File: src/rtl/print_sequencer.sv
// -----------------------------------------------------------------------------
// print_sequencer
//
// Walks the UART printer through NUM_STR consecutive string IDs. Each string
// gets exactly one single-cycle printer_enable pulse, after which the block
// waits for printer_done before launching the next string. Once the last
// string completes the block parks in DONE. If a per-string watchdog is
// configured and the printer never answers, the block parks in ERROR.
// Either parked state is left again by a trigger, which restarts at index 0.
//
// Ports
//   clk            : system clock, all logic on the rising edge
//   rst            : synchronous active-high reset
//   trigger        : level-sampled start / restart request
//   printer_done   : printer finished the current string
//   printer_enable : one-cycle start pulse to the printer
//   printer_str_id : string ID, FIRST_ID + index, stable from pulse to done
//   seq_state      : state code (IDLE=0, LAUNCH=1, WAIT=2, DONE=3, ERROR=4)
//   seq_index      : 0-based index of the current string
//   seq_done       : high while parked in DONE
//   seq_error      : high while parked in ERROR
// -----------------------------------------------------------------------------
module print_sequencer #(
  parameter int NUM_STR        = 4,
  parameter int ID_W           = 4,
  parameter int FIRST_ID       = 0,
  parameter int TIMEOUT_CYCLES = 0,
  parameter int AUTO_START     = 1,
  localparam int IDX_W = (NUM_STR > 1) ? $clog2(NUM_STR) : 1,
  localparam int CNT_W = (TIMEOUT_CYCLES > 0) ? $clog2(TIMEOUT_CYCLES + 1) : 1
) (
  input  logic             clk,
  input  logic             rst,
  input  logic             trigger,
  input  logic             printer_done,
  output logic             printer_enable,
  output logic [ID_W-1:0]  printer_str_id,
  output logic [2:0]       seq_state,
  output logic [IDX_W-1:0] seq_index,
  output logic             seq_done,
  output logic             seq_error
);

  typedef enum logic [2:0] {
    S_IDLE   = 3'd0,
    S_LAUNCH = 3'd1,
    S_WAIT   = 3'd2,
    S_DONE   = 3'd3,
    S_ERROR  = 3'd4
  } state_t;

  localparam logic [IDX_W-1:0] LAST_IDX  = IDX_W'(NUM_STR - 1);
  // With the watchdog disabled this value is never compared (guarded below).
  localparam logic [CNT_W-1:0] CNT_LIMIT = CNT_W'(TIMEOUT_CYCLES - 1);

  state_t            state_q, state_d;
  logic [IDX_W-1:0]  index_q, index_d;
  logic [CNT_W-1:0]  count_q, count_d;
  logic              auto_pending_q, auto_pending_d;

  // State, index, watchdog count and the one-shot auto-start request.
  always_ff @(posedge clk) begin
    if (rst) begin
      state_q        <= S_IDLE;
      index_q        <= '0;
      count_q        <= '0;
      auto_pending_q <= (AUTO_START != 0);
    end else begin
      state_q        <= state_d;
      index_q        <= index_d;
      count_q        <= count_d;
      auto_pending_q <= auto_pending_d;
    end
  end

  // Next-state logic. printer_done is deliberately not looked at in LAUNCH:
  // a completion still asserted from the previous string must not skip the
  // string that is only now being started. Trigger is ignored while a
  // sequence is in flight; there is no queuing of restart requests.
  always_comb begin
    state_d        = state_q;
    index_d        = index_q;
    count_d        = count_q;
    auto_pending_d = auto_pending_q;
    case (state_q)
      S_IDLE: begin
        if (trigger || auto_pending_q) begin
          state_d        = S_LAUNCH;
          index_d        = '0;
          auto_pending_d = 1'b0;
        end
      end
      S_LAUNCH: begin
        state_d = S_WAIT;
        count_d = '0;
      end
      S_WAIT: begin
        // A completion on the final watchdog cycle still counts as success.
        if (printer_done) begin
          if (index_q == LAST_IDX) begin
            state_d = S_DONE;
          end else begin
            index_d = index_q + IDX_W'(1);
            state_d = S_LAUNCH;
          end
        end else if ((TIMEOUT_CYCLES != 0) && (count_q == CNT_LIMIT)) begin
          state_d = S_ERROR;
        end else begin
          count_d = count_q + CNT_W'(1);
        end
      end
      S_DONE, S_ERROR: begin
        if (trigger) begin
          state_d = S_LAUNCH;
          index_d = '0;
        end
      end
      default: begin
        state_d = S_IDLE;
      end
    endcase
  end

  assign printer_enable = (state_q == S_LAUNCH);
  assign printer_str_id = ID_W'(FIRST_ID + int'(index_q));
  assign seq_state      = state_q;
  assign seq_index      = index_q;
  assign seq_done       = (state_q == S_DONE);
  assign seq_error      = (state_q == S_ERROR);

endmodule
File: config.mk
export PLATFORM = ihp-sg13g2
export DESIGN_NAME = print_sequencer
export DESIGN_NICKNAME = d
export VERILOG_FILES = /design/src/rtl/print_sequencer.sv
export SDC_FILE = /design/constraint.sdc
export NUM_CORES = 1
export LEC_CHECK = 0
export BUFFER_PORTS_ARGS = -buffer_cell sg13g2_buf_2
export CELL_PAD_IN_SITES_DETAIL_PLACEMENT = 0
export CELL_PAD_IN_SITES_GLOBAL_PLACEMENT = 2
export CORE_AREA = 24 24 87 90
export CTS_BUF_LIST = sg13g2_buf_8 sg13g2_buf_16
export CTS_CLUSTER_DIAMETER = 30
export DETAILED_ROUTE_END_ITERATION = 8
export DIE_AREA = 0 0 111 114
export PLACE_DENSITY_LB_ADDON = 0.1
export SYNTH_ARGS = -nofsm -noshare
export SYNTH_HDL_FRONTEND = slang
export SYNTH_SLANG_ARGS = --single-unit
File: constraint.sdc
create_clock -name clk -period 0.8 [get_ports clk]
set_input_delay 0 -clock clk [delete_from_list [all_inputs] [get_ports clk]]
set_output_delay 0 -clock clk [all_outputs]
set_load 0.01 [all_outputs]
==> results.ini, run 1 <==
[yosys]
syn_area_um2 = 551.6
synthMostInstantiatedCell = buf_1
synth_ff_type = dfrbpq_1
synth_area_per_cell_um2 = 13.79
synth_seq_area_share_pct = 44.41
yosys-top-cells-count = buf_1, dfrbpq_1, o21ai_1
netlist-cell-type-count = 16
synthMuxAreaShare_pct = 0
yosys.area.top_type = dfrbpq_1
synth_compound_area_share_pct = 19.41
synth_comb_area_leader = compound AO/OA/AOI/OAI gates
synthXorXnorAreaFrac_pct = 0
synthSimpleGateAreaFrac_pct = 18.42
ys_top_cells_by_area = dfrbpq_1, o21ai_1, a221oi_1, buf_1, nand2_1
syn_inst = 40
ys_warn_count = 1
ys_seq_elements = 5
yosysTopAreaCellShare_pct = 44.41

[global_route]
gr-total-overflow = 0
grt_max_degree = 9
grt_pass1_wl_um = 2124
antenna_found_initial = 0
grt_pass1_vias = 332
grt.total_usage_pct = 1.701

[timing]
maxSlewHeadroom_pct = 94.75
report.final.slew_viol_count = 0
setup_viol = 0
drv_fanout = 0
period_share_pct = 89.22
tns_ps = 0
min_period_ps = 713.7
tightest_slew_ps = 131.6
grt_setup_unrepaired = false
worst_slack_ps = 86.28
hold_viol_final = 0
fin_skew_ps = 1.916
fmax_mhz = 1401

[setup_path]
crit_required_ps = 770
start_kind = register
path_delay_family = flip-flops
cp.buffers_inverters = 1
reg2reg_slack_ps = 90
crit_slowest_cell = dfrbpq_1
worst_ep_arrival_time_ps = 680
cp_max_fo = 4
path_class = reg2reg
cp_slowest_stage_delay_ps = 200
crit_chain = buf_1 > nor3_1 > nand2b_1 > a221oi_1
cp-end-kind = register

[pwr]
vdd_drop_max_mv = 2.586
finalPower_mw = 0.8281
power_leakage_nw = 191.9
power_density_nw_per_um2 = 1100

[place]
place.gp.congestion = 0.4930
port_buffers = 11
dpl_cell_area_um2 = 673.1
placedCellCount = 54
dp_worst_setup_slack_ps = 39.17
dpl.hpwl_um = 1169

[worst_hold_path]
min_path_type = in2reg

[job]
max_cap_violations = 0

[routing]
ant_nets = 0
drc_errors = 0
wl_per_cell_um = 24.07
drtIter0Drc = 39
routed_wl_um = 1396
via_count = 292
drt-pass1-iter-count = 4
vias_per_cell = 5.034

[run_status]
outcome = completed

[clocking]
cts_resized = 0
htree_levels = 1
cts_tree = done
clk_pin_slew_ps = 20
cts_buffer_depth = 2
cts-root-buf = buf_8
clock-sinks = 5
insertion_delay_ps = 120
postCtsSetupBuffers = 0
numCtsBuffers = 3
cts_hold_buf = 0

[cells_and_area]
drive_gt1_share_pct = 36.21
antennaDiodeCount = 0
fin_cells = 58
finalNetCount = 63
syn2layout_area_growth_pct = 36.51
final_cell_area_um2 = 753.0

[floorplan]
rows = 16
tap_cells = 0
start_util_pct = 14.50
die_area_um2 = 12650
coreArea_um2 = 3803
dieHeight_um = 114
die_x_um = 111
pin_count = 16

[per-layer routing]
metal | vias to the layer above | wire length (um) | part of all wire [%] | track usage (%)
Metal3 | 14 | 728 | 52 | 3.240
Metal2 | 118 | 636 | 46 | 3.587
Metal1 | 158 | - | - | -
Metal5 | - | 2 | 0.14 | 0
Metal4 | 2 | 28 | 2.0 | 0
[flip-flops by register name, indices dropped and copies added, names as in the netlist]
signal	count
auto_pending_q	1
seq_index	2
seq_state	2
[logic make-up after synthesis]
group	after synthesis
AOI/OAI and AO/OA	10
buffers and inverters	11
DFF	5
other	2
and+or+nand+nor	12
[cell type report]
class | instances | area [um2]
Fill cell | 286 | 3050
Sequential cell | 5 | 248.6
Multi-Input combinational cell | 22 | 208.7
Timing Repair Buffer | 13 | 114.3
Clock buffer | 3 | 70.76
Tie cell | 9 | 65.32
Inverter | 5 | 39.92
Clock inverter | 1 | 5.443
[cells in the final DEF (no fill, tap or decap)]
master / Yosys / final
buf_2: 0 / 11
nor2_2: 2 / 2
nor3_1: 1 / 1
a221oi_1: 3 / 3
buf_8: 0 / 3
a21oi_1: 2 / 2
nand2_1: 4 / 4
buf_1: 6 / 2
dfrbpq_2: 0 / 2
inv_2: 1 / 1
nor2_1: 2 / 2
tielo: 1 / 4
inv_4: 2 / 2
inv_1: 2 / 3
dfrbpq_1: 5 / 3
and2_1: 1 / 1
tiehi: 1 / 5
nand2b_1: 2 / 2
o21ai_1: 5 / 5
[metrics by stage]
step | utilization (%) | hold WS (ps)
final | 19.80 | 46.75
after global routing | 19.80 | 68.96
after CTS | 19.70 | 46.33
after detailed placement | 17.70 | 180.2
after global placement | 17.70 | 183.6
after floorplan | - | 55.75
[power breakdown]
group / switching, mW / internal [mW]
clock network: 0.0859 / 0.278
registers: 0.0184 / 0.362
logic: 0.0484 / 0.0346
[worst paths after layout]
check                                     from             end  cells after the start
worst max-delay path              seq_index[1]    seq_index[0]                      4
worst min-delay path                       rst    seq_state[1]                      2
worst max register to register    seq_index[1]    seq_index[0]                      4
worst min register to register  auto_pending_q  auto_pending_q                      2
No activity file was read; power rests on OpenSTA's default activity.
==> run 2: changes to the inputs <==
- BUFFER_PORTS_ARGS: -buffer_cell sg13g2_buf_2 -> -buffer_cell sg13g2_buf_4
==> run 2 against run 1 <==
Clock power about the same; global-route usage grew 0.11 points; fmax decreased by 0.49%; cell count is 1.7% higher; first-iteration DRC count down 69%; die area unchanged; setup slack lost 3.5 ps; count of clock-buffer cells in the layout stayed put; register-to-register slack barely moved; critical path type unchanged.
==> results.ini, run 2 (synthesized netlist as in run 1, its figures left out) <==
[run_status]
outcome = completed

[floorplan]
die_x_um = 111  ; unchanged
coreArea_um2 = 3803  ; unchanged
pin_count = 16  ; unchanged
tap_cells = 0  ; unchanged
start_util_pct = 14.50  ; unchanged
dieHeight_um = 114  ; unchanged
rows = 16  ; unchanged
die_area_um2 = 12650  ; unchanged

[global_route]
gr-total-overflow = 0  ; unchanged
grt_use_metal4_pct = 0  ; unchanged
metal3_usage_pct = 3.382  ; +0.14 points
top_usage_layer = Metal2
grt.total_usage_pct = 1.808  ; +0.11 points
grt_max_degree = 8  ; -1
antenna_found_initial = 0  ; unchanged
grt_use_metal2_pct = 3.895  ; +0.31 points
grt_pass1_vias = 322  ; -3.0%
grt_pass1_wl_um = 2232  ; +5.1%

[routing]
wl_per_cell_um = 23.66  ; -1.7%
ant_nets = 0  ; unchanged
drc_errors = 0  ; unchanged
routed_wl_um = 1396  ; unchanged
drt-pass1-iter-count = 2  ; -2
via_count = 281  ; -3.8%
vias_per_cell = 4.763  ; -5.4%
drtIter0Drc = 12  ; -69%

[timing]
hold-worst-slack_ps = 33.87  ; -12.88 ps
drv_fanout = 0  ; unchanged
maxSlewHeadroom_pct = 94.61  ; -0.14 points
report.final.slew_viol_count = 0  ; unchanged
setup_viol = 0  ; unchanged
min_period_ps = 717.2  ; +3.513 ps
fin_skew_ps = 0.4411  ; -1.475 ps
tns_ps = 0  ; unchanged
period_share_pct = 89.65  ; +0.44 points
fmax_mhz = 1394  ; -0.49%
hold_viol_final = 0  ; unchanged
grt_setup_unrepaired = true
tightest_slew_ps = 135.0  ; +3.419 ps

[pwr]
power_leakage_nw = 188.5  ; -1.7%
swShare_pct = 18.34  ; -0.10 points
combPwrFrac_pct = 11.9  ; +1.9 points
vdd_drop_max_mv = 6.743  ; +160%
power_frac_seq_pct = 44.9  ; -1.1 points
finalPower_mw = 0.8441  ; +1.9%
power.switching_mw = 0.1548  ; +1.4%
power_density_nw_per_um2 = 1022  ; -7.0%
pwr-share-clk_pct = 43.2  ; -0.8 points
intPower_mw = 0.6891  ; +2.1%

[job]
max_cap_violations = 0  ; unchanged

[cells_and_area]
final_cell_mix = buf_4, o21ai_1, tiehi, nand2_1, tielo
layout_commonest_cell = buf_4
syn2layout_area_growth_pct = 49.67
fin_cells = 59  ; +1.7%
finalNetCount = 64  ; +1.6%
antennaDiodeCount = 0  ; unchanged
drive_gt1_share_pct = 40.68  ; +4.5 points
final_cell_area_um2 = 825.6  ; +9.6%

[place]
port_buffers = 11  ; unchanged
dpl_cell_area_um2 = 742.1  ; +10%
dpl.hpwl_um = 1196  ; +2.3%
place.gp.congestion = 0.4966  ; +0.73%
placedCellCount = 55  ; +1.9%

[setup_path]
start_kind = register
crit_slowest_cell = dfrbpq_2
path_class = reg2reg
crit_required_ps = 770  ; about the same
worst_ep_arrival_time_ps = 690  ; about the same
cp_max_fo = 4  ; unchanged
crit_chain = inv_2 > o21ai_1 > nand2_1 > a221oi_1
cp_slowest_stage_delay_ps = 200  ; about the same
cp-end-kind = register

[worst_hold_path]
min_path_type = in2reg

[clocking]
cts_tree = done
insertion_delay_ps = 120  ; about the same
postCtsSetupBuffers = 0  ; unchanged
numCtsBuffers = 3  ; unchanged
cts-root-buf = buf_8
htree_levels = 1  ; unchanged
cts_buffer_depth = 2  ; unchanged
cts_hold_buf = 0  ; unchanged
clock-sinks = 5  ; unchanged
clk_pin_slew_ps = 20  ; about the same

[run 2: cell types whose count changed in the layout (fill, tap and decap cells not counted)]
cell and delta:
buf_2 -10, buf_4 +11, dfrbpq_1 -1, dfrbpq_2 +1, inv_1 -1, inv_2 +1
[run 2: worst max-delay path, delay by kind of cell (launching register included)]
kind | cells | cell delay (ps)
buffers and inverters | 1 | 30
and+or+nand+nor | 1 | 70
AOI/OAI and AO/OA | 2 | 260
DFF | 1 | 200
[run 2: through the flow]
stage / util, % / setup slack [ps]
after floorplan: - / 63.97
after global placement: 19.51 / 39.46
after detailed placement: 19.51 / 39.90
after CTS: 21.52 / 29.48
after global routing: 21.71 / -13.45
final: 21.71 / 82.76
[run 2: layout make-up]
| class | count | area, um2 |
|---|---|---|
| fill | 286 | 2977 |
| sequential | 5 | 250.4 |
| multi-input combinational | 22 | 208.7 |
| timing repair buffer | 14 | 183.3 |
| clock buffer | 3 | 70.76 |
| tie | 9 | 65.32 |
| inverter | 5 | 41.73 |
| clock inverter | 1 | 5.443 |
[run 2: worst paths after layout]
kind / from / slack (ps) / endpoint / depth (start not counted)
hold reg to reg: auto_pending_q / 310 / auto_pending_q / 2
hold / removal: rst / 30 / seq_index[0] / 2
setup / recovery: seq_index[0] / 80 / seq_state[1] / 4
setup reg to reg: seq_index[0] / 80 / seq_state[1] / 4
[run 2: timing repair]
item / CTS / global route
endpoints found under the setup margin: 0 / 3
endpoints found under the hold margin: 0 / 0
resized for setup: 0 / 4
[run 2: power groups by stage]
stage	clock network (mW)	registers, mW	logic, mW
6_report	0.364	0.379	0.101
3_5_place_dp	0	0.379	0.103
2_1_floorplan	0	0.380	0.0485
4_1_cts	0.373	0.377	0.103
3_3_place_gp	0	0.380	0.106
5_1_grt	0.394	0.382	0.117
[run 2: metal layers]
layer / part of all wire [%] / wire length [um]
Metal3: 49 / 685
Metal4: 0 / 0
Metal5: 0 / 0
Metal2: 51 / 710
==> run 3: changes to the inputs <==
- CAP_MARGIN: default -> 20
- HOLD_SLACK_MARGIN: default -> 0.05
- MAX_ROUTING_LAYER: default -> Metal4
==> run 3 against run 2 <==
Flip-flop and latch count is the same; setup slack gained 1.5 ps; clock skew about the same.
==> results.ini, run 3 (synthesized netlist as in run 1, its figures left out) <==
[clocking]
cts_tree = done
htree_levels = 1  ; unchanged
insertion_delay_ps = 120  ; about the same
numCtsBuffers = 3  ; unchanged
clk_pin_slew_ps = 20  ; about the same
clock-sinks = 5  ; unchanged
cts-root-buf = buf_8
cts_buffer_depth = 2  ; unchanged

[routing]
ant_nets = 0  ; unchanged
vias_per_cell = 4.750  ; -0.27%
wl_per_cell_um = 23.30  ; -1.5%
routed_wl_um = 1398  ; +0.14%
drtIter0Drc = 15  ; +3
via_count = 285  ; +1.4%
drt-pass1-iter-count = 2  ; unchanged
drc_errors = 0  ; unchanged

[setup_path]
r2r_cells = 4  ; unchanged
path_class = reg2reg
r2r_end = seq_state[1]
startpoint = seq_index[0]
crit_chain = inv_2 > o21ai_1 > nand2_1 > a221oi_1
crit_slowest_cell = dfrbpq_2
cp-end-kind = register
worst_ep_arrival_time_ps = 680  ; about the same
cp_max_fo = 4  ; unchanged
reg2reg_slack_ps = 80  ; about the same
start_kind = register
cp_slowest_stage_delay_ps = 200  ; about the same
crit_required_ps = 770  ; about the same
worst_r2r_startpoint = seq_index[0]
endpoint = seq_state[1]

[place]
dpl.hpwl_um = 1196  ; unchanged
dpl_cell_area_um2 = 742.1  ; unchanged
place.gp.congestion = 0.6122  ; +23%
dp_worst_setup_slack_ps = 39.90  ; unchanged
port_buffers = 11  ; unchanged

[timing]
fin_skew_ps = 0.5812  ; +0.1401 ps
hold_viol_final = 0  ; unchanged
drv_fanout = 0  ; unchanged
grt_setup_unrepaired = true
period_share_pct = 89.46  ; -0.19 points
min_period_ps = 715.7  ; -1.548 ps
report.final.slew_viol_count = 0  ; unchanged
setup_viol = 0  ; unchanged
worst_slack_ps = 84.31  ; +1.548 ps
maxSlewHeadroom_pct = 94.61  ; about the same
tightest_slew_ps = 135.2  ; +0.1349 ps
fmax_mhz = 1397  ; +0.22%

[global_route]
grt_pass1_wl_um = 2260  ; +1.3%
antenna_found_initial = 0  ; unchanged
gr-total-overflow = 0  ; unchanged
grt_max_degree = 8  ; unchanged
grt.total_usage_pct = 2.562  ; +0.75 points
grt_pass1_vias = 329  ; +2.2%

[run_status]
outcome = completed

[cells_and_area]
drive_gt1_share_pct = 40.00  ; -0.68 points
layout_commonest_cell = buf_4
antennaDiodeCount = 0  ; unchanged
final_cell_area_um2 = 841.9  ; +2.0%
syn2layout_area_growth_pct = 52.63
finalNetCount = 65  ; +1.6%
final_cell_mix = buf_4, o21ai_1, tiehi, nand2_1, tielo
n_fill_cell = 285  ; -0.35%

[pwr]
vdd_drop_max_mv = 6.725  ; -0.25%
power_density_nw_per_um2 = 1005  ; -1.7%
power_leakage_nw = 187.8  ; -0.42%

[floorplan]
dieHeight_um = 114  ; unchanged
rows = 16  ; unchanged
tap_cells = 0  ; unchanged
coreArea_um2 = 3803  ; unchanged
die_x_um = 111  ; unchanged
die_area_um2 = 12650  ; unchanged
start_util_pct = 14.50  ; unchanged
pin_count = 16  ; unchanged

[worst_hold_path]
min_path_type = in2reg
min_path_cells = 2  ; unchanged

[job]
max_cap_violations = 0  ; unchanged

[run 3: cell count changes in the layout (fill, tap and decap cells not counted), sizes merged]
cell,before,now
dlygate4sd3,0,1
[run 3: power breakdown]
group          internal [mW]  switching (mW)  total, mW
combinational         0.0517          0.0517      0.103
clock                  0.278          0.0852      0.364
sequential             0.362          0.0174      0.379
[run 3: layout make-up]
class | instances | area, um2 | share of cell area, %
flip-flops and latches | 5 | 250.4 | 29.74
multi-input cells | 22 | 208.7 | 24.78
repair buffers | 15 | 199.6 | 23.71
clock buffers | 3 | 70.76 | 8.405
tie cells | 9 | 65.32 | 7.759
inverters | 5 | 41.73 | 4.957
clock inverters | 1 | 5.443 | 0.6466
[run 3: stage by stage]
stage                     instances  total power [mW]  hold slack [ps]  TNS, ps  utilization (%)
after floorplan                  47            0.4280            55.75        0                -
after global placement           55            0.4857            165.4        0            19.51
after detailed placement         55            0.4822            162.9        0            19.51
after CTS                        60            0.8558            75.70        0            21.95
after global routing             60            0.8964            86.60   -13.45            22.14
final                            60            0.8462            71.45        0            22.14
[run 3: layer usage]
layer   track usage (%)  up-vias  wire length, um
Metal2            4.049      122              715
Metal3            3.353        0              682
Metal4                0        0                0
Metal5                -        -                0
Metal1                -      163                -
[run 3: worst min-delay path by stage]
| stage | startpoint | to | slack (ps) |
|---|---|---|---|
| final | trigger | seq_state[1] | 70 |
| after global routing | trigger | seq_state[1] | 90 |
| after CTS | trigger | seq_state[1] | 80 |
| after detailed placement | rst | seq_index[0] | 160 |
| after global placement | rst | seq_index[0] | 170 |
| after floorplan | rst | seq_index[0] | 60 |
[run 3: critical path, delay by kind of cell (launching register included)]
family | cells | cell delay, ps
AO/OA/AOI/OAI | 2 | 260
AND/OR/NAND/NOR | 1 | 70
buffers and inverters | 1 | 30
flip-flops | 1 | 200
[run 3: timing repair]
item                                   in CTS  in global routing
hold buffers                                1                  0
endpoints found under the hold margin       3                  0
gates resized for setup                     0                  4
setup endpoints to repair                   0                  3
setup buffers                               0                  0
